File: config.mk
export PLATFORM = asap7
export DESIGN_NAME = instr_encoder
export DESIGN_NICKNAME = d
export VERILOG_FILES = /design/src/rtl/instr_encoder.sv
export SDC_FILE = /design/constraint.sdc
export NUM_CORES = 1
export LEC_CHECK = 0
export ABC_AREA = 1
export BUFFER_PORTS_ARGS = -buffer_cell BUFx4_ASAP7_75t_R
export CAP_MARGIN = 40
export CORE_UTILIZATION = 60
export CORNER = BC
export CTS_BUF_LIST = BUFx4_ASAP7_75t_R BUFx8_ASAP7_75t_R
export DETAILED_ROUTE_END_ITERATION = 10
export PLACE_DENSITY = 0.83
export SLEW_MARGIN = 20
export SYNTH_ARGS = -nofsm -noshare
export SYNTH_HDL_FRONTEND = slang
export SYNTH_SLANG_ARGS = --single-unit
File: constraint.sdc
# times in ps, capacitances in fF
create_clock -name clk -period 774 [get_ports clk]
set_input_delay 38.7 -clock clk [delete_from_list [all_inputs] [get_ports clk]]
set_output_delay 38.7 -clock clk [all_outputs]
set_load 1 [all_outputs]
File: src/rtl/instr_encoder.sv
// instr_encoder: packs decoded RISC-V fields (R, I-load, S, SB) into a 32-bit
// instruction word and queues it, tagged with its instruction-memory byte address,
// in a small output FIFO.
// Optional feature macro: ENC_ERR_CHECK_EN. When defined, it rejects illegal
// funct7 (R) and funct3 (SB) requests and pulses err.
module instr_encoder #(
  parameter int                FIFO_DEPTH = 2,
  parameter int                ADDR_W     = 32,
  parameter logic [ADDR_W-1:0] BASE_ADDR  = '0
) (
  input  logic              clk,
  input  logic              reset,
  input  logic              clear,
  input  logic              in_valid,
  output logic              in_ready,
  input  logic [1:0]        fmt,
  input  logic [4:0]        rd,
  input  logic [4:0]        rs1,
  input  logic [4:0]        rs2,
  input  logic [2:0]        funct3,
  input  logic [6:0]        funct7,
  input  logic [11:0]       imm,
  output logic              out_valid,
  input  logic              out_ready,
  output logic [31:0]       out_instr,
  output logic [ADDR_W-1:0] out_addr,
  output logic              err
);

  localparam int PTR_W = (FIFO_DEPTH > 1) ? $clog2(FIFO_DEPTH) : 1;

  localparam logic [6:0] OP_R  = 7'b0110011;
  localparam logic [6:0] OP_I  = 7'b0000011;
  localparam logic [6:0] OP_S  = 7'b0100011;
  localparam logic [6:0] OP_SB = 7'b1100011;

  // Field packing for the four supported formats; fields a format does not use are ignored.
  function automatic logic [31:0] encode(
    input logic [1:0]  f,
    input logic [4:0]  f_rd,
    input logic [4:0]  f_rs1,
    input logic [4:0]  f_rs2,
    input logic [2:0]  f_f3,
    input logic [6:0]  f_f7,
    input logic [11:0] f_imm
  );
    logic [31:0] w;
    case (f)
      2'b00:   w = {f_f7, f_rs2, f_rs1, f_f3, f_rd, OP_R};
      2'b01:   w = {f_imm, f_rs1, f_f3, f_rd, OP_I};
      2'b10:   w = {f_imm[11:5], f_rs2, f_rs1, f_f3, f_imm[4:0], OP_S};
      default: w = {f_imm[11], f_imm[9:4], f_rs2, f_rs1, f_f3, f_imm[3:0], f_imm[10], OP_SB};
    endcase
    return w;
  endfunction

  logic [PTR_W:0]    wr_ptr_q, wr_ptr_d;
  logic [PTR_W:0]    rd_ptr_q, rd_ptr_d;
  logic [ADDR_W-1:0] addr_q, addr_d;
  logic [31:0]       instr_mem_q [FIFO_DEPTH];
  logic [ADDR_W-1:0] addr_mem_q  [FIFO_DEPTH];

  logic empty, full, accept, legal, push, pop;

  // The wrap bit tells full (same index, different lap) from empty (identical pointers).
  assign empty  = (wr_ptr_q == rd_ptr_q);
  assign full   = (wr_ptr_q[PTR_W] != rd_ptr_q[PTR_W]) &&
                  (wr_ptr_q[PTR_W-1:0] == rd_ptr_q[PTR_W-1:0]);

  // A full FIFO refuses pushes even when it is being popped in the same cycle.
  assign in_ready  = !full && !clear;
  assign accept    = in_valid && in_ready;
  assign push      = accept && legal;
  assign out_valid = !empty;
  assign pop       = out_valid && out_ready && !clear;

  assign out_instr = instr_mem_q[rd_ptr_q[PTR_W-1:0]];
  assign out_addr  = addr_mem_q[rd_ptr_q[PTR_W-1:0]];

`ifdef ENC_ERR_CHECK_EN
  // R needs funct7 0000000/0100000; SB has no branch encoded with funct3 010/011.
  function automatic logic req_legal(
    input logic [1:0] f,
    input logic [6:0] f_f7,
    input logic [2:0] f_f3
  );
    logic ok;
    ok = 1'b1;
    if (f == 2'b00 && !(f_f7 == 7'h00 || f_f7 == 7'h20)) ok = 1'b0;
    if (f == 2'b11 && (f_f3 == 3'b010 || f_f3 == 3'b011)) ok = 1'b0;
    return ok;
  endfunction

  logic err_q;

  assign legal = req_legal(fmt, funct7, funct3);
  assign err   = err_q;

  // One-cycle error pulse after an illegal request completes its handshake.
  always_ff @(posedge clk or posedge reset) begin
    if (reset) err_q <= 1'b0;
    else       err_q <= accept && !legal;
  end
`else
  assign legal = 1'b1;
  assign err   = 1'b0;
`endif

  // Pointer and address-counter next state; clear overrides push and pop.
  always_comb begin
    wr_ptr_d = wr_ptr_q;
    rd_ptr_d = rd_ptr_q;
    addr_d   = addr_q;
    if (clear) begin
      wr_ptr_d = '0;
      rd_ptr_d = '0;
      addr_d   = BASE_ADDR;
    end else begin
      if (push) begin
        wr_ptr_d = wr_ptr_q + (PTR_W+1)'(1);
        addr_d   = addr_q + ADDR_W'(4);
      end
      if (pop) rd_ptr_d = rd_ptr_q + (PTR_W+1)'(1);
    end
  end

  // Control state: FIFO pointers and the wrapping byte-address counter.
  always_ff @(posedge clk or posedge reset) begin
    if (reset) begin
      wr_ptr_q <= '0;
      rd_ptr_q <= '0;
      addr_q   <= BASE_ADDR;
    end else begin
      wr_ptr_q <= wr_ptr_d;
      rd_ptr_q <= rd_ptr_d;
      addr_q   <= addr_d;
    end
  end

  // FIFO storage; reset so the head reads 0 / BASE_ADDR straight out of reset.
  always_ff @(posedge clk or posedge reset) begin
    if (reset) begin
      for (int i = 0; i < FIFO_DEPTH; i++) begin
        instr_mem_q[i] <= '0;
        addr_mem_q[i]  <= BASE_ADDR;
      end
    end else if (push) begin
      instr_mem_q[wr_ptr_q[PTR_W-1:0]] <= encode(fmt, rd, rs1, rs2, funct3, funct7, imm);
      addr_mem_q[wr_ptr_q[PTR_W-1:0]]  <= addr_q;
    end
  end

endmodule

File: asap7_excerpts/config.mk
# From asap7/config.mk (excerpt)
# The design's config.mk overrides what is set with ?=.
export DONT_USE_CELLS          = *x1p*_ASAP7* *xp*_ASAP7*
export DONT_USE_CELLS          += SDF* ICG*
export PLACE_DENSITY ?= 0.60
export MIN_ROUTING_LAYER       ?= M2
export MIN_CLK_ROUTING_LAYER   ?= M4
export MAX_ROUTING_LAYER       ?= M7
File: asap7_excerpts/tech.lef
# From asap7/lef/asap7_tech_1x_201209.lef (excerpt)
LAYER M1
  TYPE ROUTING ;
  DIRECTION VERTICAL ;
  PITCH 0.036 ;
  WIDTH 0.018 ;
END M1
LAYER M2
  TYPE ROUTING ;
  DIRECTION HORIZONTAL ;
  WIDTH 0.018 ;
  PITCH 0.045 0.036 ;
END M2
LAYER M3
  TYPE ROUTING ;
  DIRECTION VERTICAL ;
  PITCH 0.036 ;
  WIDTH 0.018 ;
END M3
LAYER M4
  TYPE ROUTING ;
  DIRECTION HORIZONTAL ;
  PITCH 0.048 ;
  WIDTH 0.024 ;
END M4
LAYER M5
  TYPE ROUTING ;
  DIRECTION VERTICAL ;
  PITCH 0.048 ;
  WIDTH 0.024 ;
END M5
LAYER M6
  TYPE ROUTING ;
  DIRECTION HORIZONTAL ;
  PITCH 0.064 ;
  WIDTH 0.032 ;
END M6
LAYER M7
  TYPE ROUTING ;
  DIRECTION VERTICAL ;
  PITCH 0.064 ;
  WIDTH 0.032 ;
  TYPE ROUTING ;
  DIRECTION VERTICAL ;
END M7
# From asap7/lef/asap7sc7p5t_28_R_1x_220121a.lef (excerpt)
SITE asap7sc7p5t
  CLASS CORE ;
  SIZE 0.054 BY 0.270 ;
END asap7sc7p5t
File: asap7_excerpts/setRC.tcl
# From asap7/setRC.tcl (excerpt)
# Resistance in kohm and capacitance in fF, per um of wire. Final timing uses extracted values instead.
set_layer_rc -layer M2 -resistance 4.62311E-02 -capacitance 1.84542E-01
set_layer_rc -layer M3 -resistance 3.63251E-02 -capacitance 1.53955E-01
set_layer_rc -layer M4 -resistance 2.03083E-02 -capacitance 1.89434E-01
set_layer_rc -layer M5 -resistance 1.93005E-02 -capacitance 1.71593E-01
set_layer_rc -layer M6 -resistance 1.18619E-02 -capacitance 1.76146E-01
set_layer_rc -layer M7 -resistance 1.25311E-02 -capacitance 1.47030E-01
set_wire_rc -signal -resistance 3.23151E-02 -capacitance 1.73323E-01
set_wire_rc -clock -resistance 5.13971E-02 -capacitance 1.44549E-01
File: asap7_excerpts/cells.lib
/* An excerpt, not the whole library; the values are those that the flow read. It holds, for a
   selection of cell families, the type with the most instances after synthesis. Some cells of the
   worst setup path after layout are included. Delay tables are given for some arcs of that path,
   cut to the rows and columns near its slews and loads. Of an arc's conditions, only those that set
   its delay on the path are kept. Units and nominal conditions, the same in each file, are given
   once. Everything else is left out. */
/* asap7/lib/NLDM/asap7sc7p5t_AO_RVT_FF_nldm_211120.lib.gz */
library (asap7sc7p5t_AO_RVT_FF_nldm_211120) {
  delay_model : table_lookup;
  capacitive_load_unit (1,ff);
  leakage_power_unit : "1pW";
  time_unit : "1ps";
  voltage_unit : "1V";
  nom_temperature : 0;
  nom_voltage : 0.77;
  operating_conditions (PVT_0P77V_0C) {
    process : 1;
    temperature : 0;
    voltage : 0.77;
  }
  lu_table_template (delay_template_7x7_x1) {
    variable_1 : input_net_transition;
    variable_2 : total_output_net_capacitance;
  }
  cell (AO21x1_ASAP7_75t_R) {
    area : 0.08748;
    leakage_power () {
      value : 82.0151;
    }
    pin (Y) {
      direction : output;
      function : "(A1 * A2) + (B)";
    }
    pin (A1) {
      direction : input;
      capacitance : 0.620008;
    }
    pin (A2) {
      direction : input;
      capacitance : 0.634173;
    }
    pin (B) {
      direction : input;
      capacitance : 0.634463;
    }
  }
  cell (AOI21x1_ASAP7_75t_R) {
    area : 0.11664;
    pin (Y) {
      direction : output;
      function : "(!A1 * !B) + (!A2 * !B)";
      timing () {
        related_pin : "A2";
        timing_sense : negative_unate;
        timing_type : combinational;
        cell_fall (delay_template_7x7_x1) {
          index_1 ("20, 40");
          index_2 ("2.88, 5.76");
          values ( \
            "13.3079, 19.2672", \
            "16.0728, 22.8223" \
          );
        }
      }
    }
    pin (A1) {
      direction : input;
      capacitance : 1.23979;
    }
    pin (A2) {
      direction : input;
      capacitance : 1.08977;
    }
    pin (B) {
      direction : input;
      capacitance : 1.24162;
    }
  }
}
/* asap7/lib/NLDM/asap7sc7p5t_INVBUF_RVT_FF_nldm_220122.lib.gz */
library (asap7sc7p5t_INVBUF_RVT_FF_nldm_211120) {
  lu_table_template (delay_template_7x7_x1) {
    variable_1 : input_net_transition;
    variable_2 : total_output_net_capacitance;
  }
  cell (BUFx6f_ASAP7_75t_R) {
    area : 0.1458;
    pin (Y) {
      direction : output;
      function : "A";
      timing () {
        related_pin : "A";
        timing_sense : positive_unate;
        timing_type : combinational;
        cell_rise (delay_template_7x7_x1) {
          index_1 ("80, 160, 320");
          index_2 ("92.16, 184.32");
          values ( \
            "64.9119, 106.453", \
            "70.8639, 112.367", \
            "77.7961, 119.399" \
          );
        }
      }
    }
    pin (A) {
      direction : input;
      capacitance : 1.33316;
    }
  }
  cell (INVx1_ASAP7_75t_R) {
    area : 0.04374;
    leakage_power () {
      value : 32.6162;
    }
    pin (Y) {
      direction : output;
      function : "!A";
    }
    pin (A) {
      direction : input;
      capacitance : 0.683716;
    }
  }
  cell (INVx3_ASAP7_75t_R) {
    area : 0.0729;
    pin (Y) {
      direction : output;
      function : "!A";
      timing () {
        related_pin : "A";
        timing_sense : negative_unate;
        timing_type : combinational;
        cell_fall (delay_template_7x7_x1) {
          index_1 ("80, 160");
          index_2 ("11.52, 23.04");
          values ( \
            "28.1473, 41.9186", \
            "36.1412, 54.7289" \
          );
        }
      }
    }
    pin (A) {
      direction : input;
      capacitance : 1.95945;
    }
  }
}
/* asap7/lib/NLDM/asap7sc7p5t_SIMPLE_RVT_FF_nldm_211120.lib.gz */
library (asap7sc7p5t_SIMPLE_RVT_FF_nldm_250407) {
  lu_table_template (delay_template_7x7) {
    variable_1 : input_net_transition;
    variable_2 : total_output_net_capacitance;
  }
  cell (NAND2x1_ASAP7_75t_R) {
    area : 0.08748;
    cell_leakage_power : 73.0228;
    leakage_power () {
      value : 73.0228;
    }
    pin (Y) {
      direction : output;
      function : "(!A) + (!B)";
    }
    pin (A) {
      direction : input;
      capacitance : 1.07898;
    }
    pin (B) {
      direction : input;
      capacitance : 1.08055;
    }
  }
  cell (NOR2x1_ASAP7_75t_R) {
    area : 0.08748;
    cell_leakage_power : 45.8729;
    leakage_power () {
      value : 45.8729;
    }
    pin (Y) {
      direction : output;
      function : "(!A * !B)";
    }
    pin (A) {
      direction : input;
      capacitance : 1.08944;
    }
    pin (B) {
      direction : input;
      capacitance : 1.10419;
    }
  }
  cell (XNOR2x1_ASAP7_75t_R) {
    area : 0.17496;
    pin (Y) {
      direction : output;
      function : "(A * B) + (!A * !B)";
      timing () {
        related_pin : "B";
        timing_sense : positive_unate;
        timing_type : combinational;
        when : "A";
        cell_rise (delay_template_7x7) {
          index_1 ("20, 40, 80");
          index_2 ("1.44, 2.88");
          values ( \
            "18.4264, 20.9045", \
            "21.0044, 23.5344", \
            "24.7284, 27.3424" \
          );
        }
      }
    }
    pin (A) {
      direction : input;
      capacitance : 1.68122;
    }
    pin (B) {
      direction : input;
      capacitance : 1.69924;
    }
  }
}
/* asap7/lib/NLDM/asap7sc7p5t_SEQ_RVT_FF_nldm_220123.lib */
library (asap7sc7p5t_SEQ_RVT_FF_nldm_220123) {
  cell (DFFASRHQNx1_ASAP7_75t_R) {
    area : 0.37908;
    leakage_power () {
      value : 190.671;
    }
    pin (QN) {
      direction : output;
      function : "IQN";
    }
    pin (CLK) {
      direction : input;
      capacitance : 0.503152;
    }
    pin (D) {
      direction : input;
      capacitance : 0.623429;
    }
    pin (RESETN) {
      direction : input;
      capacitance : 0.802909;
    }
    pin (SETN) {
      direction : input;
      capacitance : 1.16446;
    }
    ff (IQN,IQNN) {
      clear : "!SETN";
      clocked_on : "CLK";
      next_state : "!D";
      preset : "!RESETN";
    }
  }
}
Yosys cells after proc, flatten, opt, wreduce, memory -nomap -nowiden
Index checks and enable logic that the tools add are counted.
{"block": "op_classes", "add_sub_neg": 3, "n_eq_ne": 5, "magnitude_cmp": 3, "mux": 18, "n_bitwise": 2, "reduce_logical": 12}
{"op": "$mux 32", "count": 10}
{"op": "$bwmux 64", "count": 2}
{"op": "$pmux 32 s3", "count": 1}
{"op": "$add 32x3->32 const B", "count": 1}
{"op": "$demux 32 s1", "count": 1}
{"op": "$mux 2", "count": 4}
{"op": "$logic_and 1x1->1", "count": 6}
{"op": "$add 2x1->2 const B", "count": 2}
{"op": "$ge 2x2->1 const B", "count": 2}
{"op": "$not 1->2", "count": 2}
{"op": "$reduce_bool 2->1", "count": 2}
{"op": "$logic_not 1->1", "count": 3}
{"op": "$eq 2x1->1 const B", "count": 1}
{"op": "$eq 2x2->1", "count": 1}
{"op": "$eq 2x2->1 const B", "count": 1}
{"op": "$logic_not 2->1", "count": 1}
{"op": "$lt 2x1->1 const B", "count": 1}
{"op": "$eq 1x1->1", "count": 1}
{"op": "$ne 1x1->1", "count": 1}
{"block": "word_totals", "ff_bits": 164, "out_inout_bits": 67, "wordCells": 50}

Depth between registers and ports, before layout
{"block": "logic_depth", "ltp_word": 7, "mapped_depth": 9, "ltp_nobuf": 8}

Worst setup path before layout
OpenSTA, ideal clock, no wires.
{"block": "synth_path", "path_type": "register to register", "startpoint": "reg addr_q[2]", "endpoint": "reg addr_q[26]", "path_stages_with_launch": 8, "setup_ps": 15.0, "arrival_ps": 203.8, "required_time_ps": 759.0, "path_slack_ps": 555.1, "cell_sequence": "DFFASRHQNx1 -> NOR2x1 -> NAND2x1 -> NOR2x1 -> NAND2x1 -> NOR2x1 -> AO21x1 -> NAND2x1"}
{"block": "synth_between", "elab_chain_cells": 3}
{"item": "start: declaration", "line_no": "59", "source": "logic [ADDR_W-1:0] addr_q, addr_d;"}
{"item": "start signal: assignment", "line_no": "136", "source": "addr_q <= addr_d;"}
{"item": "$add 32x3->32", "line_no": "121", "source": "addr_d = addr_q + ADDR_W'(4);"}
{"item": "$mux 32", "line_no": "119", "source": "if (push) begin"}
{"item": "$mux 32", "line_no": "114", "source": "if (clear) begin"}
No other way between the ends. The select of a mux whose other input is x is not followed.
A chain may end at the register's enable or synchronous reset.

Worst setup path after layout
{"block": "layout_path", "startpoint": "reg wr_ptr_q[0]", "endpoint": "reg instr_mem_q[46] (netlist name)"}
{"block": "layout_between", "elab_chain_cells": 6, "elab_cells_between_ends": 12, "cone_classes": "order compare (2); eq/ne (1); mux (3); bitwise (1); reduce/logical (5)"}
{"item": "start: declaration", "line_no": "57", "source": "logic [PTR_W:0] wr_ptr_q, wr_ptr_d;"}
{"item": "start signal: assignment", "line_no": "134", "source": "wr_ptr_q <= wr_ptr_d;"}
{"item": "$not 1->2 (not written as such)", "line_no": "148", "source": "instr_mem_q[wr_ptr_q[PTR_W-1:0]] <= encode(fmt, rd, rs1, rs2, funct3, funct7, imm);"}
{"item": "$ge 2x2->1 (not written as such) / $lt 2x1->1 (equally long branches)", "line_no": "148"}
{"item": "$logic_and 1x1->1 (not written as such)", "line_no": "148"}
{"item": "$mux 32 (not written as such)", "line_no": "148"}
{"item": "$demux 32 s1", "line_no": "148"}
{"item": "$bwmux 64", "line_no": "148"}
{"item": "end signal: indexed assignment", "line_no": "148"}
{"item": "end: declaration", "line_no": "60", "source": "logic [31:0] instr_mem_q [FIFO_DEPTH];"}
Several ways; a longest one is shown, not always the timed one.

Cells and area after synthesis, for the excerpt's cell types
{"lib_cell": "NOR2x1", "count": 176, "total_area_um2": 15.396}
{"lib_cell": "DFFASRHQNx1", "count": 152, "total_area_um2": 57.620}
{"lib_cell": "NAND2x1", "count": 108, "total_area_um2": 9.448}
{"lib_cell": "AO21x1", "count": 102, "total_area_um2": 8.923}
{"lib_cell": "INVx1", "count": 96, "total_area_um2": 4.199}
{"lib_cell": "AOI21x1", "count": 44, "total_area_um2": 5.132}
{"lib_cell": "BUFx6f", "count": 2, "total_area_um2": 0.292}
{"lib_cell": "XNOR2x1", "count": 1, "total_area_um2": 0.175}
{"lib_cell": "INVx3", "count": 1, "total_area_um2": 0.073}
{"lib_cell": "other types (24)", "count": 233, "total_area_um2": 24.072}
{"lib_cell": "total", "count": 915, "total_area_um2": 125.330}

Cell delays on the worst setup path of the routed design
Loads are pin plus wire capacitance. Wire resistance can move a delay away from a plain table lookup.
{"block": "layout_launch", "path_type": "register to register", "launch_clk_at_ps": 57.9}
{"lib_cell": "DFFASRHQNx1", "arc": "CLK->QN", "edges": "rise->rise", "wire_delay_in_ps": 0.0, "in_slew_ps": 13.6, "fanout": 4, "load_fF": 7.31, "arc_delay_ps": 62.6}
{"lib_cell": "XNOR2x1", "arc": "B->Y", "edges": "rise->rise", "wire_delay_in_ps": 0.6, "in_slew_ps": 54.2, "fanout": 2, "load_fF": 2.37, "arc_delay_ps": 23.9}
{"lib_cell": "AOI21x1", "arc": "A2->Y", "edges": "rise->fall", "wire_delay_in_ps": 0.2, "in_slew_ps": 26.4, "fanout": 3, "load_fF": 3.66, "arc_delay_ps": 15.8}
{"lib_cell": "NAND2x2", "arc": "B->Y", "edges": "fall->rise", "wire_delay_in_ps": 0.3, "in_slew_ps": 23.1, "fanout": 24, "load_fF": 31.13, "arc_delay_ps": 49.5}
{"lib_cell": "INVx3", "arc": "A->Y", "edges": "rise->fall", "wire_delay_in_ps": 5.7, "in_slew_ps": 106.7, "fanout": 16, "load_fF": 19.03, "arc_delay_ps": 38.1}
{"lib_cell": "NAND2x2", "arc": "B->Y", "edges": "fall->rise", "wire_delay_in_ps": 3.0, "in_slew_ps": 62.3, "fanout": 42, "load_fF": 51.11, "arc_delay_ps": 85.5}
{"lib_cell": "BUFx6f", "arc": "A->Y", "edges": "rise->rise", "wire_delay_in_ps": 15.7, "in_slew_ps": 180.1, "fanout": 77, "load_fF": 94.61, "arc_delay_ps": 50.2}
{"lib_cell": "NOR2x1", "arc": "B->Y", "edges": "rise->fall", "wire_delay_in_ps": 53.2, "in_slew_ps": 191.5, "fanout": 1, "load_fF": 1.38, "arc_delay_ps": 25.0}
{"lib_cell": "AOI21x1", "arc": "B->Y", "edges": "fall->rise", "wire_delay_in_ps": 0.1, "in_slew_ps": 34.3, "fanout": 1, "load_fF": 0.67, "arc_delay_ps": 13.5}
{"block": "layout_capture", "arrival_ps": 500.9, "required_time_ps": 818.4, "path_slack_ps": 317.4}

==> impl_metrics.env <==
export IMPL_status="finished, final reports clean"
export IMPL_die_width_um=16.45
export IMPL_cts_root_buf="BUFx4"
export IMPL_antenna_cells=0
export IMPL_port_buffers=105
export IMPL_p_per_area_mw_per_mm2=5974
export IMPL_grt_max_degree=83
export IMPL_grtUsageTotal=0.1024
export IMPL_io_pins=111
export IMPL_r2r_slack_ps=317
export IMPL_cts_buffers_inserted=17
export IMPL_fin_skew_ps=6.295
export IMPL_rsz0062_at_grt="no"
export IMPL_r2r_end="instr_mem_q[46]"
export IMPL_start_util=0.6074
export IMPL_slowest_delay_ps=85
export IMPL_routed_wl_um=2145
export IMPL_detail_route_antenna_nets=0
export IMPL_grt_overflow_total=0
export IMPL_grt_first_pass_wirelength_um=3634
export IMPL_clk_pin_slew_ps=14
export IMPL_cpLargestDelayFamily="simple AND/OR/NAND/NOR gates"
export IMPL_irDropWorstVdd_v=0.002488
export IMPL_pre_cts_ws_ps=352.0
export IMPL_dieArea_um2=270.7
export IMPL_cts_tree="built"
export IMPL_vias=8223
export IMPL_finalCriticalPeriod_ps=456.6
export IMPL_critPathMaxFanout=77
export IMPL_finalSetupTns_ps=0
export IMPL_synth_top_cell_area_share=0.4597
export IMPL_hp_start="imm[6]"
export IMPL_ys_types=33
export IMPL_cap_viol_max_count=0
export IMPL_cts_sink_count=152
export IMPL_p_leak_nw=69.85
export IMPL_worst_setup_path_end_kind="register"
export IMPL_critPathCapture="instr_mem_q[46]"
export IMPL_drive_gt1_frac=0.1845
export IMPL_cts_hold_buf=11
export IMPL_synth_cells=915
export IMPL_area_growth_syn_to_layout_pct=18.10
export IMPL_core_area_um2=206.3
export IMPL_seq_area_frac_synth=0.4597
export IMPL_fin_ws_ps=317.4
export IMPL_drtIter0Drc=128
export IMPL_post_drt_via_cell_ratio=6.495
export IMPL_synth_seq_cells=152
export IMPL_synth_area_um2=125.3
export IMPL_utilization=0.7174
export IMPL_r2r_cells=8
export IMPL_clock_path_buffers=2
export IMPL_start_kind="register"
export IMPL_max_freq_ghz=2.190
export IMPL_crit_start="wr_ptr_q[0]"
export IMPL_cp_buffers_inverters=2
export IMPL_first_pass_iters=4
export IMPL_fin_total_pwr_mw=0.8842
export IMPL_grt_pass1_vias=7850
export IMPL_avgSynthCellArea_um2=0.1370
export IMPL_slew_viol_final=0
export IMPL_hold_viol=0
export IMPL_avgRoutedWirePerCell_um=1.694
export IMPL_std_cell_rows=53
export IMPL_critical_path_arrival_ps=501
export IMPL_cts_max_level=4
export IMPL_die_h_um=16.45
export IMPL_post_route_period_util=0.5899
export IMPL_crit_slowest_cell="NAND2x2"
export IMPL_postCtsResizedCells=0
export IMPL_dp_hpwl_um=1576
export IMPL_setup_viol_count_final=0
export IMPL_crit_type="reg -> reg"
export IMPL_tightest_slew_ps=193.6
export IMPL_worstPathCellList="XNOR2x1 > AOI21x1 > NAND2x2 > INVx3 > NAND2x2 > BUFx6f > NOR2x1 > AOI21x1"
export IMPL_clock_latency_ps=61
export IMPL_netlist_top_cells_area="DFFASRHQNx1 (46%), NOR2x1 (12%), NAND2x1 (7.5%)"
export IMPL_fill_cells=1089
export IMPL_drc=0
export IMPL_num_nets_final=1192
export IMPL_yosys_warnings=1
export IMPL_rr_startpoint="wr_ptr_q[0]"
export IMPL_timing_slew_headroom=0.3950
export IMPL_hold_path_class="in -> reg"
export IMPL_required_ps=818
export IMPL_worst_path_stages=8
export IMPL_postCtsSetupBuffers=0
export IMPL_gp_congestion=0.5704
export IMPL_synth_top_area_cell="DFFASRHQNx1"
[tightest hold or removal path, delay by kind of cell]
family / cells / cell delay, ps
compound gates: 2 / 18
buf+inv: 1 / 16
[layout make-up]
cell class              instances  area (um^2)  area share
clock buffers                  19        3.178     0.02147
inverters                      97        4.301     0.02906
clock inverters                12       0.9331    0.006304
repair buffers                127        13.94     0.09417
multi-input cells             596        58.09      0.3924
tie cells                     157        6.867     0.04639
flip-flops and latches        152        57.62      0.3893
well taps                     106        3.091     0.02088
[power by group]
group	total, mW	switching [mW]	leakage (nW)	internal, mW
combinational	0.287	0.135	49.9	0.151
clock	0.226	0.112	3.39	0.114
sequential	0.372	0.0534	16.6	0.318
total	0.884	0.301	69.8	0.583
[metrics by stage]
| step | area [um^2] | instances | hold WS, ps |
|---|---|---|---|
| 3_5_place_dp | 142.8 | 1223 | 37.20 |
| 3_3_place_gp | 141.1 | 1217 | 37.04 |
| 6_report | 148.0 | 1266 | 3.527 |
| 4_1_cts | 147.7 | 1265 | 0.4566 |
| 2_1_floorplan | 132.1 | 1070 | 36.03 |
| 5_1_grt | 148.0 | 1266 | 1.009 |
[state kept, by name (all words and copies together), names as in the netlist]
register     count
addr_mem_q      60
instr_mem_q     58
addr_q          30
rd_ptr_q         2
wr_ptr_q         2
[routing by layer]
layer,up-vias,GRT usage,wire length [um]
M1,3192,-,-
M2,4486,0.2395,777
M3,462,0.2075,1080
M4,83,0.02663,215
M5,0,0.03097,72
M6,0,0,0
M7,-,0,0
[cell usage after synthesis, drive strengths merged]
cell,count
NOR2,177
DFFASRHQN,152
NAND2,110
AO21,102
INV,97
BUF,68
OAI21,64
AOI21,44
AND2,36
AND3,16
OA21,7
AOI221,6
AO221,5
XOR2,5
AO22,4
NAND3,4
NOR3,3
OAI22,3
AOI22,2
OR2,2
OR3,2
XNOR2,2
AND4,1
OR4,1
TIEHI,1
TIELO,1
[logic make-up (layout without fill, tap and decap cells)]
logic type	after synthesis	count (layout)	share of synthesized area
buffers and inverters	165	255	0.07608
AOI/OAI and AO/OA	237	237	0.2030
DFF	152	152	0.4597
xor gates and xnor gates	7	7	0.009074
and+or+nand+nor	352	352	0.2514
other	2	157	0.0006980
[cells in the final DEF (no fill, tap or decap), types with 17 or more instances in the layout]
cell | netlist | final
BUFx8 | 0 | 17
TIEHIx1 | 1 | 152
NOR2x1 | 176 | 176
AND2x2 | 36 | 36
BUFx4 | 0 | 107
AOI21x1 | 44 | 44
AO21x1 | 102 | 102
NAND2x1 | 108 | 108
DFFASRHQNx1 | 152 | 152
INVx1 | 96 | 95
OAI21x1 | 64 | 64
[worst min path at each step]
stage | depth (start not counted) | end
final | 3 | instr_mem_q[58]
after global routing | 3 | instr_mem_q[57]
after CTS | 3 | instr_mem_q[58]
after detailed placement | 1 | instr_mem_q[33]
after global placement | 1 | instr_mem_q[33]
after floorplan | 1 | instr_mem_q[33]
(Power assumes the default switching activity.)
